[src/rtl/cpu_types_pkg.sv]
// Shared types for the memory arbiter: RAM port status, arbiter states, data word,
// and the fetch/data fairness pick used when leaving IDLE.
package cpu_types_pkg;

  localparam int unsigned WORD_W = 32;
  localparam int unsigned WD_W   = 8;

  typedef logic [WORD_W-1:0] word_t;

  typedef enum logic [1:0] {
    FREE   = 2'd0,
    BUSY   = 2'd1,
    ACCESS = 2'd2,
    ERROR  = 2'd3
  } ramstate_t;

  typedef enum logic [1:0] {
    IDLE   = 2'd0,
    IGRANT = 2'd1,
    DGRANT = 2'd2
  } arb_state_t;

  // Data has priority, except a fetch that already lost the last contention wins now
  function automatic arb_state_t pick_grant(input logic ireq, input logic dreq,
                                            input arb_state_t last_grant);
    arb_state_t g;
    g = IDLE;
    if (ireq && dreq && (last_grant == DGRANT)) g = IGRANT;
    else if (dreq)                              g = DGRANT;
    else if (ireq)                              g = IGRANT;
    return g;
  endfunction

endpackage

[src/rtl/arb_watchdog.sv]
// Grant watchdog: counts stalled grant cycles and flags expiry on the TIMEOUT_CYCLES-th one.
// Only instantiated when MEM_ARBITER_TIMEOUT_EN is defined.
module arb_watchdog
  import cpu_types_pkg::*;
#(
  parameter int unsigned TIMEOUT_CYCLES = 64
) (
  input  logic CLK,
  input  logic RST,
  input  logic clear,
  input  logic count_en,
  output logic expired
);

  logic [WD_W-1:0] count;

  always_ff @(posedge CLK) begin
    if (RST || clear) begin
      count <= '0;
    end else if (count_en && !expired) begin
      count <= count + WD_W'(1);
    end
  end

  assign expired = count_en && (count == WD_W'(TIMEOUT_CYCLES - 1));

endmodule

[src/rtl/mem_arbiter.sv]
// Two-requester (fetch/data) arbiter for a single shared RAM port with alternating fairness.
// Optional grant watchdog enabled by defining MEM_ARBITER_TIMEOUT_EN.
module mem_arbiter
  import cpu_types_pkg::*;
#(
  parameter int unsigned TIMEOUT_CYCLES = 64
) (
  input  logic       CLK,
  input  logic       RST,
  input  logic       iREN,
  input  word_t      iaddr,
  output word_t      iload,
  output logic       iwait,
  input  logic       dREN,
  input  logic       dWEN,
  input  word_t      daddr,
  input  word_t      dstore,
  output word_t      dload,
  output logic       dwait,
  output logic       ramREN,
  output logic       ramWEN,
  output word_t      ramaddr,
  output word_t      ramstore,
  input  word_t      ramload,
  input  logic [1:0] ramstate,
  output logic       err,
  output logic       timeout
);

  if (TIMEOUT_CYCLES < 2 || TIMEOUT_CYCLES > 255) begin : g_bad_cfg
    $error("mem_arbiter: TIMEOUT_CYCLES must lie in 2..255");
  end

  arb_state_t state, last_grant, next_grant;
  ramstate_t  rs;
  logic ireq, dreq, grant, owner_req, live;
  logic access_hit, error_hit, timeout_hit, finish;
  logic err_q, timeout_q;

  assign rs         = ramstate_t'(ramstate);
  assign ireq       = iREN;
  assign dreq       = dREN | dWEN;
  assign grant      = (state != IDLE);
  assign next_grant = pick_grant(ireq, dreq, last_grant);

  always_comb begin
    owner_req = 1'b0;
    case (state)
      IGRANT:  owner_req = ireq;
      DGRANT:  owner_req = dreq;
      default: owner_req = 1'b0;
    endcase
  end

  // A grant only counts as active while its owner keeps requesting
  assign live       = grant & owner_req;
  assign access_hit = live & (rs == ACCESS);
  assign error_hit  = live & (rs == ERROR);

`ifdef MEM_ARBITER_TIMEOUT_EN
  logic stalled;
  assign stalled = live & ((rs == FREE) | (rs == BUSY));

  arb_watchdog #(
    .TIMEOUT_CYCLES(TIMEOUT_CYCLES)
  ) u_watchdog (
    .CLK     (CLK),
    .RST     (RST),
    .clear   (~grant),
    .count_en(stalled),
    .expired (timeout_hit)
  );
`else
  assign timeout_hit = 1'b0;
`endif

  assign finish = access_hit | error_hit | timeout_hit;

  always_ff @(posedge CLK) begin
    if (RST) begin
      state      <= IDLE;
      last_grant <= IGRANT;
      err_q      <= 1'b0;
      timeout_q  <= 1'b0;
    end else begin
      if (error_hit)   err_q     <= 1'b1;
      if (timeout_hit) timeout_q <= 1'b1;
      case (state)
        IDLE: begin
          state <= next_grant;
          if (next_grant != IDLE) last_grant <= next_grant;
        end
        default: begin
          if (!owner_req || finish) state <= IDLE;
        end
      endcase
    end
  end

  // RAM drive and requester returns follow the current grant combinationally
  always_comb begin
    ramREN   = 1'b0;
    ramWEN   = 1'b0;
    ramaddr  = '0;
    ramstore = '0;
    case (state)
      IGRANT: begin
        ramREN  = 1'b1;
        ramaddr = iaddr;
      end
      DGRANT: begin
        ramaddr  = daddr;
        ramstore = dstore;
        ramWEN   = dWEN;
        ramREN   = ~dWEN;
      end
      default: ;
    endcase
  end

  assign iload   = ((state == IGRANT) && access_hit) ? ramload : '0;
  assign dload   = ((state == DGRANT) && access_hit) ? ramload : '0;
  assign iwait   = ireq & ~((state == IGRANT) & finish);
  assign dwait   = dreq & ~((state == DGRANT) & finish);
  assign err     = err_q | error_hit;
  assign timeout = timeout_q | timeout_hit;

endmodule

[config.mk]
export PLATFORM = asap7
export DESIGN_NAME = mem_arbiter
export DESIGN_NICKNAME = d
export VERILOG_FILES = /design/src/rtl/cpu_types_pkg.sv /design/src/rtl/arb_watchdog.sv /design/src/rtl/mem_arbiter.sv
export SDC_FILE = /design/constraint.sdc
export NUM_CORES = 1
export LEC_CHECK = 0
export ABC_AREA = 0
export BUFFER_PORTS_ARGS = -buffer_cell BUFx2_ASAP7_75t_R
export CAP_MARGIN = 5
export CORE_UTILIZATION = 31
export CORNER = WC
export CTS_BUF_LIST = BUFx8_ASAP7_75t_R BUFx16f_ASAP7_75t_R
export DETAILED_ROUTE_END_ITERATION = 16
export PLACE_DENSITY = 0.87
export SYNTH_ARGS = -nofsm -noshare
export SYNTH_HDL_FRONTEND = slang
export SYNTH_SLANG_ARGS = --single-unit
[constraint.sdc]
# times in ps, capacitances in fF
create_clock -name CLK -period 385 [get_ports CLK]
set_clock_uncertainty 20 [all_clocks]
set_input_delay 19.25 -clock CLK [delete_from_list [all_inputs] [get_ports CLK]]
set_output_delay 19.25 -clock CLK [all_outputs]
set_load 5 [all_outputs]
# Yosys cells after proc, flatten, opt, wreduce, memory -nomap -nowiden
# Cells that the tools add are included.
[op_classes]
n_div = 0
multipliers = 0
n_shift = 0
bitwise_logic = 13
n_eq_ne = 5
magnitude_cmp = 0
muxes = 12
add_sub_neg = 0
reduce_logical = 11
[ops]
columns = ["op", "count"]
rows = [
  ["32-bit 2-to-1 mux", 3],
  ["32-bit case mux with 2 select lines", 1],
  ["2-bit equality test, second input constant", 4],
  ["2-bit 2-to-1 mux", 4],
  ["1-bit bitwise AND", 7],
  ["2-bit nonzero test", 3],
  ["1-bit logical AND", 4],
  ["1-bit case mux with 2 select lines", 2],
  ["1-bit NOT", 3],
  ["1-bit bitwise OR", 3],
  ["2-bit by 1-bit equality test with 1-bit output, second input constant", 1],
  ["2-bit zero test", 1],
  ["1-bit 2-to-1 mux", 2],
  ["2-bit AND reduction", 1],
  ["1-bit zero test", 1],
  ["1-bit logical OR", 1],
]
[word_totals]
n_memories = 0
ram_bits = 0
word_cells = 44
register_bits = 5
output_inout_bits = 134
mem_bits_ro = 0
inputBits = 135
latchBits = 0

# Logic depth before layout (Yosys ltp)
# Gate-level depths: netlist (run 1).
[depth]
word_depth = 8
ltp_mapped = 6
depth_no_buf = 4

# Worst setup path before layout (run 1)
# Ideal clock, no wire load.
[synth_path]
path_kind = "reg-to-output"
from = "reg state[0]"
to = "out iload[10]"
path_slack_ps = 25.4
required_ps = 345.8
t_arrival_ps = 320.3
path_buffers = 1
stages_incl_launch_ff = 6
cell_sequence = "DFFHQNx1 -> INVx2 -> AND2x4 -> AND3x2 -> BUFx3 -> AND3x1"
[synth_via]
elab_chain_cells = 6
word_cells_on_any_way = 8
classes_between = "eq/ne (2); mux (2); bitwise (2); reduce/logical (2)"
[synth_lines]
columns = ["item", "line_no", "text"]
rows = [
  ["start: declaration", "mem_arbiter.sv:34", "arb_state_t state, last_grant, next_grant;"],
  ["start signal: assignment", "mem_arbiter.sv:90", "state <= next_grant;"],
  ["2-bit equality test / 2-bit by 1-bit equality test with 1-bit output (equally long branches)", "mem_arbiter.sv:48, mem_arbiter.sv:121", ""],
  ["1-bit case mux with 2 select lines", "mem_arbiter.sv:48", "case (state)"],
  ["1-bit bitwise AND", "mem_arbiter.sv:56", "assign live = grant & owner_req;"],
  ["1-bit bitwise AND", "mem_arbiter.sv:57", "assign access_hit = live & (rs == ACCESS);"],
  ["1-bit logical AND *", "mem_arbiter.sv:121", "assign iload = ((state == IGRANT) && access_hit) ? ramload : '0;"],
  ["32-bit 2-to-1 mux *", "mem_arbiter.sv:121", ""],
  ["end: declaration", "mem_arbiter.sv:12", "output word_t iload,"],
]
# Every way passes the cells marked *; elsewhere a longest branch is shown, timed or not.

# Worst setup path after layout (run 1)
[layout_path]
from = "reg state[1]"
to = "out dload[18]"
[layout_via]
elab_chain_cells = 6
word_cells_on_any_way = 8
classes_between = "eq/ne (2); mux (2); bitwise (2); reduce/logical (2)"
[layout_lines]
columns = ["item", "line_no", "text"]
rows = [
  ["2-bit equality test / 2-bit by 1-bit equality test with 1-bit output (equally long branches)", "mem_arbiter.sv:48, mem_arbiter.sv:122", ""],
  ["1-bit case mux with 2 select lines", "mem_arbiter.sv:48", ""],
  ["1-bit bitwise AND", "mem_arbiter.sv:56", ""],
  ["1-bit bitwise AND", "mem_arbiter.sv:57", ""],
  ["1-bit logical AND *", "mem_arbiter.sv:122", "assign dload = ((state == DGRANT) && access_hit) ? ramload : '0;"],
  ["32-bit 2-to-1 mux *", "mem_arbiter.sv:122", ""],
  ["end: declaration", "mem_arbiter.sv:18", "output word_t dload,"],
]
# Marks and branches as above.

==> metrics.txt, run 1 <==
largest net degree at the start of global routing=44; hold slack=5.93 ps; drt pass-1 iters=4; clock share of power=18.3%; post-route setup slack=-41.3 ps; internal cell power=79.9 µW; Leak Pwr=0.855 µW; core area=63.4 µm²; Syn Inst Count=198; violated checks=negative setup slack; Final Net Count=597; fmax=2350 MHz; commonest cells in the netlist=68 x AND3x1, 32 x AO22x1, 31 x AND3x2; DR vias=3399; CP peak stage delay=103 ps; # DRC=0; total die area=103 µm²; CTS H-tree depth=1; final hold violations=0; Synth area leader=AND3x1; GRT overflow=0; Unique masters post-synth=28; vias per cell=6.55; initial cell density of the core=32.5%; Area Growth Syn to Fin=118%; CP endpoint kind=output pin; Area contributors post-synth=AND3x1 29%, AO22x1 20%, AND3x2 15%; first-iteration detailed-routing DRC count=109; switch share=44.0%; VDD IR-drop max=1.03 mV; Worst Path Max Fanout=32; yosys warns=1; Syn Nets=333; CP Data Required Time=346 ps; RSZ-0062 raised after global routing=yes; GRT Resource Usage Total=12.8%; Flop pwr share=10.3%; Setup CP Type=reg -> out; power per cell area=3210 nW/µm²; CTS tree=done; worst slew pin tran=173 ps; Cell Area, Synth=20.6 µm²; multi-input logic area=16.4 µm²; share of cells above drive strength 1=72.0%; CP max-delay cell=DFFHQNx1; Die Y=10.1 µm; GP Congestion=0.599; Async S/R FF share, synth=0%; setup TNS=-3535 ps; post-synth top area share=28.9%; status=finished with violations; WL M4=227 µm; most numerous cell in the Yosys netlist=AND3x1; CTS Buf Count=3; I/O Buffers=267; row cnt=29; Setup violations, final=131; diode count=0; die span in x=10.1 µm; Clock Latency Late Sink=58 ps; global-route wire length before repair=1670 µm; # fillers=316; max-slew violation count=0; vias in the first global route=3297; MaxCap Viol Count=0; CTS clk-pin slew, worst paths=14 ps; Period minus WS final=426 ps; critical path arrival=387 ps; M3 WL=493 µm; pre-CTS WS=15.5 ps; M2 WL=318 µm; final WL=1190 µm; Max clock buf depth=2; crit path launch type=register; DR WL/cell=2.28 µm; final core utilization=70.7%; P_sw=63.5 µW; Hold Path Class=in -> reg; period utilisation layout=111%; Synth Register Bits=5; Comb power frac=71.4%; total clock sinks=5; post-synthesis sequential area ratio=7.08%; Syn Area/Cell=0.104 µm²; number of routed nets with antenna violations=0; IO Count=269; HPWL after detailed placement=933 µm; highest routed layer=M5; Reg area=1.47 µm²; Most used DFF post-synth=DFFHQNx1; worst-path cell chain=INVx5, AND2x4, OA211x2, BUFx12f, AND3x2, BUFx4f; CTS root buffer=BUFx8; Max transition margin=46.1%
## placed cells by master (no fill, tap or decap), drive strengths merged
master	n
OA22	1
AND2	3
OA211	1
NOR2	1
AND4	1
AOI21	3
OAI21	2
DFFHQN	5
NOR3	1
AO21	4
OA21	1
NAND2	5
NAND3	1
OR3	1
BUF	290
AND3	99
INV	7
OAI22	1
TIELO	1
OR2	1
AO22	32
## routing by layer
metal | vias to the layer above | global-route usage [%]
M1 | 1267 | -
M2 | 1577 | 23.7
M3 | 407 | 24.1
M4 | 148 | 7.83
M5 | 0 | 7.65
M6 | 0 | 0
M7 | - | 0
## power groups by stage
| stage | Clock, µW | Combinational [µW] | Sequential (µW) |
|---|---|---|---|
| CTS | 26.4 | 102 | 14.9 |
| global placement | 0 | 96.7 | 15.1 |
| floorplan | 0 | 61.3 | 14.8 |
| detailed placement | 0 | 97.7 | 15.2 |
| finish | 26.3 | 103 | 14.9 |
| global route | 27.1 | 106 | 15.0 |
## through the flow
step,instance area (µm²),cells,power [µW]
floorplan,20.6,198,76.1
global placement,40.4,507,112
global route,44.9,519,148
detailed placement,40.4,507,113
CTS,44.6,516,143
finish,44.9,519,144
## path summary, 6_finish.rpt
check | slack, ps | startpoint | cells after the start | to
worst min-delay path | 6 | RST | 3 | last_grant[0]$_SDFFE_PP1P_
worst max-delay path | -41 | state[1]$_SDFFE_PP0P_ | 6 | dload[18]
worst max register to register | 46 | state[1]$_SDFFE_PP0P_ | 6 | last_grant[1]$_SDFFE_PP0P_
worst min register to register | 63 | err_q$_SDFFE_PP0P_ | 1 | err_q$_SDFFE_PP0P_
## registers in the layout, summed over array words and instances, names as in the netlist
| signal | flops |
|---|---|
| last_grant | 2 |
| state | 2 |
| err_q | 1 |
## cells by family after synthesis
family | Yosys count | synth area share (%)
AOI/OAI and AO/OA | 45 | 27.4
DFF | 5 | 7.08
other | 1 | 0.212
and+or+nand+nor | 113 | 51.6
buffers and inverters | 34 | 13.7
## timing repair
item | in CTS | in global routing
pin swaps | 9 | 9
hold endpoints to repair | 5 | 0
setup endpoints to repair | 132 | 133
resized for setup | 135 | 5
hold buffers | 3 | 0
setup buffers | 1 | 3
cloned | 2 | 0
## critical path, delay by kind of cell (launching register included)
family	cells	cell delay (ps)
flip-flops	1	103
AND/OR/NAND/NOR	2	67
buffers and inverters	3	89
AO/OA/AOI/OAI	1	61
## area by class of cell
| type | count | share of cell area [%] |
|---|---|---|
| multi-input combinational | 158 | 36.5 |
| sequential | 5 | 3.28 |
| tie | 1 | 0.0975 |
| timing repair buffer | 287 | 54.3 |
| tap | 58 | 3.77 |
| clock buffer | 3 | 1.17 |
| inverter | 6 | 0.780 |
| clock inverter | 1 | 0.0975 |
(Power assumes the default switching activity.)
==> inputs of run 2 (changes only) <==
- CORE_UTILIZATION: 31 -> 28
- PLACE_DENSITY: 0.87 -> 0.83
- clock period: 385 -> 370 ps (I/O delays scaled with it)
==> metrics.txt, run 2 (synthesis results as in run 1) <==
status=finished with violations; violated checks=negative setup slack; Setup violations, final=122 (-6.9%); Die Y=10.6 µm (+4.2%); Worst Path Max Fanout=6 (-81%); CP endpoint kind=output pin; vias per cell=6.74 (+2.9%); drt pass-1 iters=3 (-1); largest net degree at the start of global routing=65 (+48%); total clock sinks=5 (unchanged); IO Count=269 (unchanged); placed cell areas=40.8 µm² (+0.94%); Leak Pwr=0.896 µW (+4.8%); CTS clk-pin slew, worst paths=14 ps (about the same); row cnt=31 (+6.9%); MaxCap Viol Count=0 (unchanged); PnR Total Power=154 µW (+6.8%); fmax=2300 MHz; I/O Buffers=267 (unchanged); final WL=1220 µm (+3.0%); critical path arrival=396 ps (+9 ps); global-route wire length before repair=1720 µm (+3.2%); core area=71.4 µm² (+13%); Period minus WS final=434 ps; # DRC=0 (unchanged); worst slew pin tran=127 ps (-45.6 ps); share of cells above drive strength 1=72.4% (+0.42 points); GP Congestion=0.582 (-2.9%); flop-to-flop setup slack=6 ps (-40 ps); largest registers=last_grant: 2 flops, state: 2 flops, err_q: 1 flops; GRT overflow=0 (unchanged); vias in the first global route=3219 (-2.4%); RSZ-0062 raised after global routing=yes; VDD IR-drop max=1.75 mV (+70%); Area Growth Syn to Fin=124%; period utilisation layout=117%; pre-CTS WS=-4.53 ps (-20.0 ps); CTS H-tree depth=1 (unchanged); post-route setup slack=-64.3 ps (-23.0 ps); commonest non-fill, non-tap cells in the layout=207 x BUFx2, 68 x AND3x1, 44 x BUFx6f, 40 x BUFx3, 32 x AO22x1; fin area=46.1 µm² (+2.7%); setup TNS=-5098 ps (-1563 ps); DR WL/cell=2.30 µm (+0.90%); number of routed nets with antenna violations=0 (unchanged); Max clock buf depth=2 (unchanged); DR vias=3570 (+5.0%); power per cell area=3340 nW/µm² (+3.9%); Reg2Reg Capture Point=last_grant[1]$_SDFFE_PP0P_; CTS root buffer=BUFx8; hold path cells=3 (unchanged); final core utilization=64.5% (-6.2 points); Worst Setup SP=state[1]$_SDFFE_PP0P_; R2R depth=7 (+1); hold_sp=ramstate[1]; CTS tree=done; Hold Path Class=in -> reg; Clock Latency Late Sink=58 ps (about the same); GRT Resource Usage Total=12.1% (-0.71 points); HPWL after detailed placement=908 µm (-2.7%); total die area=112 µm² (+8.6%); commonest non-fill, non-tap cell in the layout=BUFx2; die span in x=10.6 µm (+4.2%); Setup CP Type=reg -> out; final hold violations=0 (unchanged); CTS Buf Count=3 (unchanged); Max transition margin=60.3% (+14 points); diode count=0 (unchanged); Final Net Count=604 (+1.2%); reg-to-reg startpoint=state[1]$_SDFFE_PP0P_; initial cell density of the core=28.8% (-3.6 points); first-iteration detailed-routing DRC count=131 (+20%); Hold Path Sink=state[0]$_SDFFE_PP0P_; max-slew violation count=0 (unchanged); CP Data Required Time=332 ps (-14 ps); crit path launch type=register
run 2: cell types whose count changed in the layout (fill, tap and decap cells not counted), sizes merged:
cell / previous run / this run
BUF: 290 / 297
run 2: cell type report:
class	instances	area, µm²
clock buffers	3	0.525
multi-input cells	158	16.4
tie cells	1	0.0437
fillers	345	25.3
clock inverters	1	0.0437
well taps	62	1.81
flip-flops and latches	5	1.47
repair buffers	294	25.5
inverters	6	0.350
run 2: critical path, stage by stage (launching register included):
cell,delay (ps)
DFFHQNx1,97
BUFx3,41
AND2x4,28
AND3x4,52
BUFx6f,35
AND3x1,41
BUFx3,41
run 2: power by group:
group          switching (µW)  leakage [µW]  internal (µW)
clock network            5.68        0.0103           21.8
logic                    60.2         0.871           50.0
registers                1.07        0.0148           14.3
run 2: repair_timing:
item                                    in CTS  in global routing
endpoints found under the setup margin     133                133
hold buffers                                 2                  0
hold endpoints to repair                     5                  0
cloned                                       6                  2
pin swaps                                   37                 18
setup buffers                                3                  2
gates resized for setup                    136                 27
run 2: worst max-delay path by stage:
stage,endpoint,cells past startpoint
after floorplan,iload[10],5
after global placement,iload[5],6
after detailed placement,iload[31],6
after CTS,iload[1],6
after global routing,iload[13],6
final,iload[13],6
run 2: metal layers:
layer | vias to the layer above | global-route usage [%] | wire, µm
M4 | 141 | 6.24 | 217
M1 | 1281 | - | -
M3 | 426 | 22.6 | 521
M5 | 0 | 6.31 | 128
M2 | 1722 | 24.4 | 354
M7 | - | 0 | 0
M6 | 0 | 0 | 0
run 2: stage by stage:
step / instances / hold WS [ps]
4_1_cts: 527 / 0.747
3_3_place_gp: 512 / 28.5
6_report: 530 / 1.07
5_1_grt: 530 / 2.26
3_5_place_dp: 512 / 28.2
2_1_floorplan: 198 / -10.2
==> inputs of run 3 (changes only) <==
- ABC_AREA: 0 -> 1
- CORE_UTILIZATION: 28 -> 32
- PLACE_DENSITY: 0.83 -> 0.82
- SYNTH_HIERARCHICAL: not set -> 1
- SYNTH_MINIMUM_KEEP_SIZE: not set -> 0
==> metrics.txt, run 3 <==
status=finished with violations; violated checks=negative setup slack; IO Count=269 (unchanged); critical path arrival=407 ps (+11 ps); initial cell density of the core=32.7% (+3.8 points); M3 WL=556 µm (+6.7%); CTS H-tree depth=1 (unchanged); yosys warns=32 (+31); CTS tree=done; Period minus WS final=445 ps (+11.2 ps); CP Data Required Time=332 ps (about the same); Syn Area/Cell=0.117 µm² (+12%); total clock sinks=5 (unchanged); Comb power frac=76.1% (+3.9 points); Syn Nets=372 (+12%); M2 WL=330 µm (-6.8%); Hold Path Class=in -> reg; drt pass-1 iters=4 (+1); max-slew violation count=0 (unchanged); Die Y=11.3 µm (+6.9%); CTS Buf Count=3 (unchanged); Cell Area, Synth=27.7 µm² (+34%); Synth area leader=NOR3x1; die span in x=11.3 µm (+6.9%); Setup violations, final=101 (-17%); GRT Resource Usage Total=10.5% (-1.6 points); internal cell power=97.9 µW (+14%); commonest cells in the netlist=62 x NOR3x1, 39 x INVx1, 33 x AND3x1; HPWL after detailed placement=989 µm (+8.9%); GRT overflow=0 (unchanged); most numerous cell in the Yosys netlist=NOR3x1; Area contributors post-synth=NOR3x1 36%, AO22x1 15%, AND3x1 10%; core area=84.8 µm² (+19%); period utilisation layout=120% (+3.0 points); Setup CP Type=reg -> out; Unique masters post-synth=24 (-14%); Max clock buf depth=2 (unchanged); final core utilization=67.3% (+2.8 points); fin area=57.1 µm² (+24%); I/O Buffers=267 (unchanged); GP Congestion=0.629 (+8.0%); vias per cell=6.13 (-8.9%); Clock Latency Late Sink=58 ps (about the same); MaxCap Viol Count=0 (unchanged); post-route setup slack=-75.5 ps (-11.2 ps); number of routed nets with antenna violations=0 (unchanged); RSZ-0062 raised after global routing=yes; largest registers=last_grant: 2 flops, state: 2 flops, err_q: 1 flops; # fillers=415 (+20%); Max transition margin=73.7% (+13 points); CTS clk-pin slew, worst paths=14 ps (about the same); vias in the first global route=3706 (+15%); Synth Register Bits=5 (unchanged); Syn Inst Count=237 (+20%); P_sw=82.3 µW (+23%); diode count=0 (unchanged); DR vias=3638 (+1.9%); post-synth top area share=35.9% (+7.0 points); power per cell area=3170 nW/µm² (-5.0%); worst slew pin tran=84.1 ps (-42.9 ps); placed cell areas=49.3 µm² (+21%); fmax=2240 MHz (-2.5%); commonest non-fill, non-tap cells in the layout=164 x BUFx2, 104 x BUFx3, 52 x NOR3x1, 40 x INVx1, 33 x AND3x1; Leak Pwr=0.957 µW (+6.9%); CTS root buffer=BUFx8; WL M4=203 µm (-6.5%); first-iteration detailed-routing DRC count=44 (-66%); CP endpoint kind=output pin; crit path launch type=register; row cnt=34 (+9.7%); hold slack=6.27 ps (+5.20 ps); VDD IR-drop max=1.27 mV (-28%); largest net degree at the start of global routing=35 (-46%); clock share of power=15.3% (-2.5 points); Flop pwr share=8.6% (-1.4 points); final WL=1230 µm (+0.74%); Area Growth Syn to Fin=106%; Final Net Count=661 (+9.4%); Most used DFF post-synth=DFFHQNx1; share of cells above drive strength 1=64.6% (-7.9 points); DR WL/cell=2.07 µm (-10%); Async S/R FF share, synth=0% (unchanged); switch share=45.4% (+1.9 points); post-synthesis sequential area ratio=5.27% (-1.8 points); # DRC=0 (unchanged); commonest non-fill, non-tap cell in the layout=BUFx2; total die area=128 µm² (+14%); Worst Path Max Fanout=7 (+1); pre-CTS WS=-31.7 ps (-27.2 ps); global-route wire length before repair=1740 µm (+1.3%); final hold violations=0 (unchanged)
-- run 3: power by group through the flow --
stage / registers [µW] / clock network (µW) / logic, µW
after floorplan: 15.3 / 0 / 76.5
after global placement: 15.9 / 0 / 115
after detailed placement: 15.9 / 0 / 116
after CTS: 15.6 / 27.7 / 127
after global routing: 15.7 / 28.3 / 143
final: 15.6 / 27.7 / 138
-- run 3: area by class of cell --
type / count / area [µm²] / share of cell area [%]
well taps: 68 / 1.98 / 3.47
repair buffers: 312 / 28.8 / 50.4
inverters: 42 / 1.94 / 3.40
flip-flops and latches: 5 / 1.47 / 2.58
clock inverters: 1 / 0.0437 / 0.0766
multi-input cells: 161 / 22.3 / 39.1
tie cells: 1 / 0.0437 / 0.0766
clock buffers: 3 / 0.525 / 0.920
-- run 3: cells by family (layout without fill, tap and decap cells) --
group	Yosys count	in the layout	synth area share, %
AO/OA/AOI/OAI	43	43	19.4
buffers and inverters	70	358	19.3
flip-flops	5	5	5.27
other	1	1	0.158
AND/OR/NAND/NOR	118	118	55.8
-- run 3: path summary, 6_finish.rpt --
| kind | from | end | slack, ps | cells after the start |
|---|---|---|---|---|
| hold reg to reg | err_q$_SDFFE_PP0P_ | err_q$_SDFFE_PP0P_ | 61 | 1 |
| setup reg to reg | state[1]$_SDFFE_PP0P_ | last_grant[1]$_SDFFE_PP0P_ | 16 | 6 |
| setup / recovery | state[1]$_SDFFE_PP0P_ | iload[26] | -75 | 8 |
| hold / removal | RST | err_q$_SDFFE_PP0P_ | 6 | 4 |
-- run 3: per-layer routing --
layer	track usage [%]	vias to the layer above	share of wire (%)
M1	-	1379	-
M2	20.1	1695	27
M3	20.4	387	45
M4	5.65	177	17
M5	5.60	0	11
M6	0	0	0
M7	0	-	0
-- run 3: per-stage QoR --
stage                     TNS, ps  std cells  power (µW)
after floorplan              -353        237        91.8
after global placement       -967        572         131
final                       -6431        593         181
after global routing        -7868        593         187
after detailed placement    -1300        572         132
after CTS                   -7159        586         171
-- run 3: repair_timing --
item / 4_1_cts / 5_1_grt
pin swaps: 2 / 5
cloned: 4 / 2
hold endpoints to repair: 5 / 0
setup endpoints to repair: 137 / 137
hold buffers: 3 / 0
gates resized for setup: 126 / 88
setup buffers: 3 / 7
-- run 3: critical path, stage by stage, from the launching register on --
cell and delay, ps:
DFFHQNx1 105, INVx5 22, NAND2x2 23, NOR2x2 19, OAI21x1 33, BUFx6f 46, BUFx12f 34, NOR3x1 19
BUFx3 43
